--- src/rtl/pipe_stage.sv ---
// Pipeline register with valid/ready handshake, optional 2-entry skid buffer and synchronous flush.
// Payload is opaque and passed bit-exact; data registers reset to RESET_VAL.
module pipe_stage #(
  parameter int unsigned      WIDTH          = 64,
  parameter bit               SKID           = 1'b1,
  parameter logic [WIDTH-1:0] RESET_VAL      = '0,
  parameter bit               CLEAR_ON_FLUSH = 1'b1
) (
  input  logic             clock,
  input  logic             reset,
  input  logic             flush_i,
  input  logic             in_valid_i,
  output logic             in_ready_o,
  input  logic [WIDTH-1:0] in_data_i,
  output logic             out_valid_o,
  input  logic             out_ready_i,
  output logic [WIDTH-1:0] out_data_o,
  output logic [1:0]       count_o
);

  typedef enum logic [1:0] {
    StEmpty = 2'd0,
    StBusy  = 2'd1,
    StFull  = 2'd2
  } state_e;

  logic in_fire;
  logic out_fire;

  assign in_fire  = in_valid_i & in_ready_o;
  assign out_fire = out_valid_o & out_ready_i;

  if (SKID) begin : gen_skid
    state_e           state_q;
    logic [WIDTH-1:0] main_q;
    logic [WIDTH-1:0] skid_q;
    logic             in_ready_q;

    // in_ready_q tracks (next state != FULL) so upstream never sees a combinational path.
    always_ff @(posedge clock or negedge reset) begin
      if (!reset) begin
        state_q    <= StEmpty;
        main_q     <= RESET_VAL;
        skid_q     <= RESET_VAL;
        in_ready_q <= 1'b1;
      end else if (flush_i) begin
        state_q    <= StEmpty;
        in_ready_q <= 1'b1;
        if (CLEAR_ON_FLUSH) begin
          main_q <= RESET_VAL;
          skid_q <= RESET_VAL;
        end
      end else begin
        unique case (state_q)
          StEmpty: begin
            if (in_fire) begin
              main_q  <= in_data_i;
              state_q <= StBusy;
            end
            in_ready_q <= 1'b1;
          end
          StBusy: begin
            if (in_fire && out_fire) begin
              main_q     <= in_data_i;
              in_ready_q <= 1'b1;
            end else if (in_fire) begin
              skid_q     <= in_data_i;
              state_q    <= StFull;
              in_ready_q <= 1'b0;
            end else if (out_fire) begin
              state_q    <= StEmpty;
              in_ready_q <= 1'b1;
            end else begin
              in_ready_q <= 1'b1;
            end
          end
          StFull: begin
            if (out_fire) begin
              main_q     <= skid_q;
              state_q    <= StBusy;
              in_ready_q <= 1'b1;
            end else begin
              in_ready_q <= 1'b0;
            end
          end
          default: begin
            state_q    <= StEmpty;
            in_ready_q <= 1'b1;
          end
        endcase
      end
    end

    assign in_ready_o  = in_ready_q;
    assign out_valid_o = (state_q != StEmpty);
    assign out_data_o  = main_q;

    always_comb begin
      count_o = 2'd0;
      unique case (state_q)
        StEmpty: count_o = 2'd0;
        StBusy:  count_o = 2'd1;
        StFull:  count_o = 2'd2;
        default: count_o = 2'd0;
      endcase
    end
  end else begin : gen_no_skid
    logic             valid_q;
    logic [WIDTH-1:0] main_q;

    always_ff @(posedge clock or negedge reset) begin
      if (!reset) begin
        valid_q <= 1'b0;
        main_q  <= RESET_VAL;
      end else if (flush_i) begin
        valid_q <= 1'b0;
        if (CLEAR_ON_FLUSH) begin
          main_q <= RESET_VAL;
        end
      end else if (in_fire) begin
        valid_q <= 1'b1;
        main_q  <= in_data_i;
      end else if (out_fire) begin
        valid_q <= 1'b0;
      end
    end

    assign in_ready_o  = ~valid_q | out_ready_i;
    assign out_valid_o = valid_q;
    assign out_data_o  = main_q;
    assign count_o     = {1'b0, valid_q};
  end

endmodule

--- config.mk ---
export PLATFORM = asap7
export DESIGN_NAME = pipe_stage
export DESIGN_NICKNAME = d
export VERILOG_FILES = /design/src/rtl/pipe_stage.sv
export SDC_FILE = /design/constraint.sdc
export NUM_CORES = 1
export LEC_CHECK = 0
export ABC_AREA = 1
export BUFFER_PORTS_ARGS = -buffer_cell BUFx2_ASAP7_75t_R
export CORE_MARGIN = 0.5
export CORE_UTILIZATION = 50
export CORNER = TC
export CTS_BUF_LIST = BUFx4_ASAP7_75t_R BUFx8_ASAP7_75t_R BUFx16f_ASAP7_75t_R
export CTS_CLUSTER_DIAMETER = 50
export CTS_CLUSTER_SIZE = 28
export DETAILED_ROUTE_END_ITERATION = 7
export GPL_ROUTABILITY_DRIVEN = 0
export PLACE_DENSITY = 0.71
export SYNTH_ARGS = -nofsm -noshare
export SYNTH_HDL_FRONTEND = slang
export SYNTH_SLANG_ARGS = --single-unit
--- constraint.sdc ---
# times in ps, capacitances in fF
create_clock -name clock -period 356 [get_ports clock]
set_input_delay 53.4 -clock clock [delete_from_list [all_inputs] [get_ports clock]]
set_output_delay 53.4 -clock clock [all_outputs]
set_load 5 [all_outputs]
==> results of run 1 <==
==> cell usage in the layout (no fill, tap or decap), types with 3 or more instances in the layout <==
cell type      n
AOI21x1       65
BUFx16f       16
BUFx2        297
BUFx3         14
BUFx4          3
BUFx6f        15
DFFASRHQNx1  131
INVx1        197
INVx2          3
INVx3          6
INVx4          3
INVx5          4
NAND2x1       11
NAND2x2       62
NAND3x1       68
NAND3x2       60
NOR2x1         5
NOR2x2         3
OAI21x1      131
OAI22x1       65
TIEHIx1      131
==> worst max-delay path, stage by stage (launching register included) <==
cell and delay, ps:
DFFASRHQNx1 99, INVx4 25, NOR2x2 18, BUFx2 31
==> cell families after synthesis <==
family,Yosys count
buffers and inverters,281
and+or+nand+nor,210
DFF,131
AOI/OAI and AO/OA,262
xor gates and xnor gates,1
other,1
==> Yosys cell counts (4+ instances only) <==
library cell	number	area, µm²
INVx1	197	8.62
DFFASRHQNx1	131	49.7
OAI21x1	131	15.3
NAND3x1	68	10.9
AOI21x1	65	7.58
OAI22x1	65	9.48
NAND2x2	62	9.04
NAND3x2	60	17.5
BUFx3	31	2.71
BUFx2	26	1.90
BUFx12f	13	3.41
NAND2x1	11	0.962
BUFx4f	6	0.700
NOR2x1	5	0.437
BUFx6f	4	0.583
==> state kept, by name, indices dropped and copies added (netlist names) <==
register	cells
gen_skid.state_q	2
gen_skid.skid_q	64
out_data_o	64
in_ready_o	1
==> power groups by stage <==
stage	Clock, W	Combinational, W	Sequential (W)
floorplan	0	0.000446	0.000370
global placement	0	0.000513	0.000374
detailed placement	0	0.000516	0.000374
CTS	0.000581	0.000546	0.000368
global route	0.000595	0.000569	0.000370
finish	0.000575	0.000545	0.000368
==> through the flow <==
stage / utilization, % / cell area (µm²)
after CTS: 62.6 / 172
after global routing: 62.8 / 172
final: 62.8 / 172
after global placement: 56.1 / 154
after floorplan: - / 146
after detailed placement: 56.1 / 154
==> per-layer routing <==
layer  part of all wire (%)  wire (µm)
M6                        0          0
M7                        0          0
M2                       38       1070
M5                      2.2         62
M4                      8.5        243
M3                       52       1470
==> what timing repair did <==
item	4_1_cts	5_1_grt
hold endpoints to repair	168	8
setup buffers	0	0
hold buffers	155	8
==> layout make-up <==
class	count	area share, %
inverters	201	5.18
clock buffers	20	3.30
clock inverters	12	0.576
tie cells	131	3.33
well taps	122	2.07
repair buffers	328	14.9
multi-input cells	473	41.8
flip-flops and latches	131	28.9
==> path summary, 6_finish.rpt <==
check	startpoint	end	slack [ps]	cells after the start
hold reg to reg	gen_skid.skid_q[45]$_DFFE_PN0P_	gen_skid.skid_q[45]$_DFFE_PN0P_	55	1
min in group asynchronous	reset	in_ready_o$_DFF_PN1_	19	5
max in group asynchronous	reset	out_data_o[22]$_DFFE_PN0P_	247	5
setup / recovery	gen_skid.state_q[0]$_DFFE_PN0P_	count_o[1]	20	3
setup reg to reg	gen_skid.state_q[0]$_DFFE_PN0P_	out_data_o[58]$_DFFE_PN0P_	34	6
hold / removal	in_data_i[23]	gen_skid.skid_q[23]$_DFFE_PN0P_	4	5
==> results.json, run 1 <==
{
  "status": "complete, no violations",
  "busiest_layer": "M2",
  "initial_core_util_pct": 51.0,
  "numPortBuffers": 136,
  "die_x_um": 17.7,
  "rsz0062_at_grt": "no",
  "synthCells": 886,
  "nFillCells": 1379,
  "synth_fa_ha_area_share_pct": 0,
  "ys.flop_type": "DFFASRHQNx1",
  "grtUsagem4_pct": 2.66,
  "syn-cell-area_um2": 140,
  "power.density_nw_per_um2": 8640,
  "routed_wirelength_mm": 2.85,
  "cts_tree": "done",
  "vdd_drop_max_mv": 4.90,
  "root_buffer": "BUFx4",
  "die_area_um2": 314,
  "cts_made_buffers": 17,
  "clock_sinks": 131,
  "firstDrtPassIters": 4,
  "core_area_um2": 274,
  "fin_nets": 1352,
  "cp.arrival_ps": 283,
  "synth_cell_types": 22,
  "grt_first_pass_wirelength_mm": 4.68,
  "finalNonFillerCells": 1418,
  "fin_crit_sh_pct": 94.4,
  "num_rows": 61,
  "startpoint_type": "flip-flop",
  "hold_class": "in2reg",
  "insertion_delay_ps": 106,
  "first_iter_violations": 134,
  "vias": 9493,
  "ys_warn_count": 1,
  "power_w": 0.00149,
  "comb_power_share_pct": 36.6,
  "grt_use_m3_pct": 23.6,
  "grt_pass1_vias": 9136,
  "htree_levels": 4,
  "dp_hpwl_mm": 1.74,
  "cts_buffer_depth": 2,
  "holdWs_ps": 4.50,
  "max-slew-margin-rel_pct": 38.9,
  "cts_resized": 0,
  "max_cap_viol_count": 0,
  "finalSetupViolCount": 0,
  "preCtsSetupSlack_ps": 37.7,
  "swShare_pct": 41.6,
  "synth_area_per_cell_um2": 0.158,
  "remaining_drc_errors": 0,
  "slew_violations": 0,
  "worst-path-max-fanout": 7,
  "fmax_mhz": 2980,
  "antennaDiodeCount": 0,
  "grt_start_max_net_pins": 65,
  "required_ps": 303,
  "ys_seq_area_share_pct": 35.5,
  "fin_ws_ps": 19.9,
  "io_pins": 137,
  "pwr-share-clk_pct": 38.6,
  "yosys.area_share.simple_pct": 28.2,
  "path_class": "reg2out",
  "synthArstFlopShare_pct": 100,
  "die_y_um": 17.7,
  "dpl.cell_count": 1223,
  "tightest_slew_ps": 196,
  "path_clk_slew_ps": 15,
  "synth_xor_area_share_pct": 0.115,
  "synth_compound_area_share_pct": 23.2,
  "globalRoutem2Util_pct": 27.6,
  "globalRouteOverflowTotal": 0,
  "area_growth_pct": 23.1,
  "drive_above_1_share_pct": 38.0,
  "detail_route.wl_per_cell_um": 2.01,
  "ant_nets": 0,
  "setup_tns_ps": 0,
  "regArea_um2": 49.7,
  "synth_seq_cells": 131,
  "synth_comb_area_leader": "simple AND/OR/NAND/NOR gates",
  "period_needed_ps": 336,
  "fin_skew_ps": 5.93,
  "end_kind": "output pin",
  "p_int_w": 0.000868,
  "p_switching_w": 0.000619,
  "multi_input_area_um2": 72.0,
  "pwr-share-seq_pct": 24.7,
  "power_leakage_nw": 116,
  "hold_viol_final": 0,
  "grt_usage_pct": 11.5,
  "via_per_inst": 6.69
}
Note: power is estimated with default switching activity, not from simulation.
==> run 2, diff against run 1 <==
- RECOVER_POWER: unset -> 100
==> results.json, run 2 (synthesis results as in run 1) <==
{
  "period_needed_ps": 335,
  "p_switching_w": 0.000612,
  "remaining_drc_errors": 0,
  "regArea_um2": 49.7,
  "insertion_delay_ps": 107,
  "grt_pass1_vias": 9136,
  "ant_nets": 0,
  "slew_violations": 0,
  "p_int_w": 0.000865,
  "startpoint_type": "flip-flop",
  "hp-start": "in_data_i[12]",
  "vdd_drop_max_mv": 4.77,
  "die_x_um": 17.7,
  "io_pins": 137,
  "via_per_inst": 6.65,
  "fin_crit_sh_pct": 94.2,
  "worstHoldPathCells": 5,
  "rsz0062_at_grt": "no",
  "max_cap_viol_count": 0,
  "die_area_um2": 314,
  "htree_levels": 4,
  "path_class": "reg2out",
  "root_buffer": "BUFx4",
  "final_common_cell": "BUFx2",
  "comb_power_share_pct": 36.2,
  "globalRouteOverflowTotal": 0,
  "swShare_pct": 41.4,
  "pwr-share-seq_pct": 24.9,
  "drive_above_1_share_pct": 37.0,
  "initial_core_util_pct": 51.0,
  "r2r_cells": 6,
  "max-slew-margin-rel_pct": 39.2,
  "fmax_mhz": 2980,
  "area_growth_pct": 21.6,
  "routed_wirelength_mm": 2.84,
  "vias": 9426,
  "worst-path-max-fanout": 7,
  "cp.arrival_ps": 282,
  "hold_viol_final": 0,
  "layout_common_cells": "BUFx2 (301), INVx1 (198), OAI21x1 (131), DFFASRHQNx1 (131), TIEHIx1 (131)",
  "grt_usage_pct": 11.5,
  "whs_endpoint": "gen_skid.skid_q[12]$_DFFE_PN0P_",
  "postCtsSetupRepairBufs": 0,
  "finalNonFillerCells": 1418,
  "detail_route.wl_per_cell_um": 2.00,
  "dp_hpwl_mm": 1.74,
  "die_y_um": 17.7,
  "status": "complete, no violations",
  "antennaDiodeCount": 0,
  "first_iter_violations": 127,
  "rrSetupSlack_ps": 25,
  "cts_made_buffers": 17,
  "fin_skew_ps": 6.32,
  "grt_start_max_net_pins": 65,
  "cts_buffer_depth": 2,
  "setup_tns_ps": 0,
  "grt_first_pass_wirelength_mm": 4.68,
  "required_ps": 303,
  "fin_nets": 1352,
  "power.density_nw_per_um2": 8680,
  "hold_class": "in2reg",
  "dpl.cell_count": 1223,
  "tightest_slew_ps": 195,
  "multi_input_area_um2": 70.4,
  "cts_resized": 0,
  "firstDrtPassIters": 4,
  "cts_tree": "done",
  "numPortBuffers": 136,
  "finalSetupViolCount": 0,
  "r2r_start": "gen_skid.state_q[0]$_DFFE_PN0P_",
  "end_kind": "output pin",
  "clock_sinks": 131,
  "pwr-share-clk_pct": 38.9,
  "rr_endpoint": "gen_skid.skid_q[7]$_DFFE_PN0P_",
  "nFillCells": 1391,
  "power_leakage_nw": 114,
  "path_clk_slew_ps": 16,
  "num_rows": 61,
  "core_area_um2": 274
}
run 2: changes by cell type in the layout (fill, tap and decap cells not counted):
cell / delta
NAND3x1: +12
BUFx2: +4
INVx1: +1
NAND3x2: -12
BUFx3: +2
BUFx6f: -6
INVx2: -1
run 2: cell type report:
type	instances	area share (%)
repair buffers	328	14.8
inverters	201	5.23
well taps	122	2.09
clock buffers	20	3.34
multi-input cells	473	41.4
tie cells	131	3.37
clock inverters	12	0.583
flip-flops and latches	131	29.2
run 2: worst max path at each step:
stage | endpoint | start | slack (ps)
after floorplan | out_data_o[0]$_DFFE_PN0P_ | in_ready_o$_DFF_PN1_ | 89
after global placement | out_data_o[58]$_DFFE_PN0P_ | gen_skid.state_q[0]$_DFFE_PN0P_ | 45
after detailed placement | out_data_o[24]$_DFFE_PN0P_ | gen_skid.state_q[0]$_DFFE_PN0P_ | 38
after CTS | count_o[1] | gen_skid.state_q[0]$_DFFE_PN0P_ | 17
after global routing | count_o[1] | gen_skid.state_q[0]$_DFFE_PN0P_ | 9
final | count_o[1] | gen_skid.state_q[0]$_DFFE_PN0P_ | 21
run 2: metal layers:
metal  share of wire [%]  routed length, µm  GRT usage (%)  vias up
M1                     -                  -              -     3464
M2                    38               1080           27.6     5326
M3                    52               1470           23.6      530
M4                   8.3                236           2.66      106
M5                   2.2                 62           2.41        0
M6                     0                  0              0        0
M7                     0                  0              0        -
run 2: power by group through the flow:
stage,combinational (W),clock [W],sequential (W)
floorplan,0.000446,0,0.000370
global placement,0.000513,0,0.000374
detailed placement,0.000516,0,0.000374
CTS,0.000546,0.000581,0.000368
global route,0.000559,0.000595,0.000370
finish,0.000534,0.000575,0.000368
run 2: repair_timing:
action,CTS,global route
setup endpoints to repair,0,0
hold endpoints to repair,168,8
hold buffers,155,8
run 2: critical path: stages, from the launching register on:
cell         delay, ps
DFFASRHQNx1         99
INVx4               25
NOR2x2              18
BUFx2               31
run 2: stage by stage:
step	cell area [µm²]	hold slack, ps	util (%)	setup slack [ps]	total power [W]
floorplan	146	26.7	-	88.9	0.000816
global placement	154	55.1	56.1	45.1	0.000887
detailed placement	154	55.7	56.1	37.7	0.000890
CTS	172	0.0401	62.6	17.2	0.00149
global route	170	0.0991	62.1	9.18	0.00152
finish	170	4.06	62.1	20.5	0.00148
==> run 3, diff against run 2 <==
- ABC_CLOCK_PERIOD_IN_PS: unset -> 371
- CORE_ASPECT_RATIO: unset -> 0.5
- clock period: 356 -> 371 ps (I/O delays scaled with it)
==> results.json, run 3 (synthesis results as in run 1) <==
{
  "fin_nets": 1248,
  "dp_hpwl_mm": 1.84,
  "startpoint_type": "flip-flop",
  "vias": 9071,
  "insertion_delay_ps": 80,
  "vdd_drop_max_mv": 4.41,
  "power.density_nw_per_um2": 8550,
  "comb_power_share_pct": 35.9,
  "pwr-share-seq_pct": 25.6,
  "max-slew-margin-rel_pct": 25.6,
  "fmax_mhz": 2830,
  "wl_m3_mm": 1.41,
  "root_buffer": "BUFx8",
  "rr_endpoint": "out_data_o[39]$_DFFE_PN0P_",
  "first_iter_violations": 161,
  "fin_skew_ps": 8.39,
  "rrSetupSlack_ps": 18,
  "end_kind": "flip-flop",
  "fin_ws_ps": 17.6,
  "routed_wirelength_mm": 2.74,
  "max_cap_viol_count": 0,
  "die_area_um2": 316,
  "power_w": 0.00138,
  "r2r_cells": 7,
  "wl_m2_mm": 1.01,
  "swShare_pct": 42.2,
  "core_area_um2": 274,
  "clock_sinks": 131,
  "detail_route.wl_per_cell_um": 2.14,
  "cp_slowest_cell": "DFFASRHQNx1",
  "p_int_w": 0.000799,
  "fin_crit_sh_pct": 95.3,
  "slowest_delay_ps": 84,
  "numPortBuffers": 136,
  "worstHoldPathCells": 3,
  "slew_violations": 0,
  "htree_levels": 4,
  "path_cells": "BUFx3, NOR2x1, NAND2x1, OAI21x1, BUFx10, NAND3x1, NAND2x2",
  "r2r_start": "gen_skid.state_q[0]$_DFFE_PN0P_",
  "crit_start": "gen_skid.state_q[0]$_DFFE_PN0P_",
  "grt_first_pass_wirelength_mm": 4.46,
  "die_x_um": 24.7,
  "dpl.cell_count": 1188,
  "area_growth_pct": 15.5,
  "grt_usage_pct": 11.2,
  "required_ps": 440,
  "hp-start": "in_data_i[48]",
  "firstDrtPassIters": 4,
  "worst-path-buf-inv": 2,
  "finalSetupViolCount": 0,
  "cp.arrival_ps": 423,
  "globalRouteOverflowTotal": 0,
  "p_switching_w": 0.000582,
  "grt_start_max_net_pins": 65,
  "worst-path-max-fanout": 26,
  "m4_length_um": 224,
  "die_y_um": 12.8,
  "num_rows": 43,
  "finalNonFillerCells": 1278,
  "path_clk_slew_ps": 12,
  "cts_buffer_depth": 2,
  "ant_nets": 0,
  "via_per_inst": 7.10,
  "crit_family": "simple AND/OR/NAND/NOR gates",
  "pwr-share-clk_pct": 38.5,
  "power_leakage_nw": 107,
  "setup_tns_ps": 0,
  "path_class": "reg2reg",
  "hold_viol_final": 0,
  "preCtsSetupSlack_ps": 43.2,
  "period_needed_ps": 353,
  "status": "complete, no violations",
  "antennaDiodeCount": 0,
  "grt_pass1_vias": 8776,
  "tightest_slew_ps": 238,
  "drive_above_1_share_pct": 31.4,
  "cts_made_buffers": 17,
  "initial_core_util_pct": 51.0,
  "cts_resized": 0,
  "remaining_drc_errors": 0,
  "hold_class": "in2reg",
  "whs_endpoint": "gen_skid.skid_q[48]$_DFFE_PN0P_",
  "layout_common_cells": "INVx1 (197), BUFx2 (197), OAI21x1 (131), DFFASRHQNx1 (131), TIEHIx1 (131)",
  "rsz0062_at_grt": "no",
  "cts_tree": "done",
  "io_pins": 137
}
run 3: power by group through the flow:
stage | clock, W | sequential (W) | combinational (W)
floorplan | 0 | 0.000355 | 0.000428
global placement | 0 | 0.000359 | 0.000495
detailed placement | 0 | 0.000360 | 0.000498
CTS | 0.000536 | 0.000354 | 0.000507
global route | 0.000554 | 0.000355 | 0.000519
finish | 0.000532 | 0.000354 | 0.000496
run 3: cell type report:
class                   count  area (µm²)
clock buffers              18        5.41
clock inverters            14        1.08
fillers                  1380         112
inverters                 201        8.91
multi-input cells         473        70.4
flip-flops and latches    131        49.7
well taps                  86        2.51
tie cells                 131        5.73
repair buffers            224        17.8
run 3: routing by layer:
metal	vias up	part of all wire [%]	GRT usage [%]
M3	560	52	23.1
M7	-	0	0
M4	129	8.2	2.59
M6	0	0	0
M1	3254	-	-
M2	5128	37	25.7
M5	0	3.3	3.27
run 3: tightest hold or removal path: stages:
cell and delay, ps:
BUFx2 17, INVx1 10, OAI22x1 9
run 3: repair_timing:
| action | 4_1_cts | 5_1_grt |
|---|---|---|
| setup buffers | 0 | 0 |
| hold buffers | 47 | 11 |
| hold endpoints to repair | 61 | 11 |
| endpoints found under the setup margin | 0 | 0 |
run 3: through the flow:
step | util, % | instance area [µm²] | hold slack (ps)
2_1_floorplan | - | 146 | 29.0
3_3_place_gp | 55.8 | 153 | 55.2
3_5_place_dp | 55.8 | 153 | 55.7
4_1_cts | 59.4 | 163 | 0.00658
5_1_grt | 59.0 | 162 | 0.0167
6_report | 59.0 | 162 | 2.46
run 3: how the worst max path moves through the flow:
stage	depth (start not counted)	slack, ps	to
CTS	3	21	count_o[0]
detailed placement	7	43	out_data_o[32]$_DFFE_PN0P_
global placement	7	46	out_data_o[11]$_DFFE_PN0P_
global route	5	8	out_data_o[44]$_DFFE_PN0P_
floorplan	8	104	out_data_o[0]$_DFFE_PN0P_
finish	7	18	out_data_o[39]$_DFFE_PN0P_
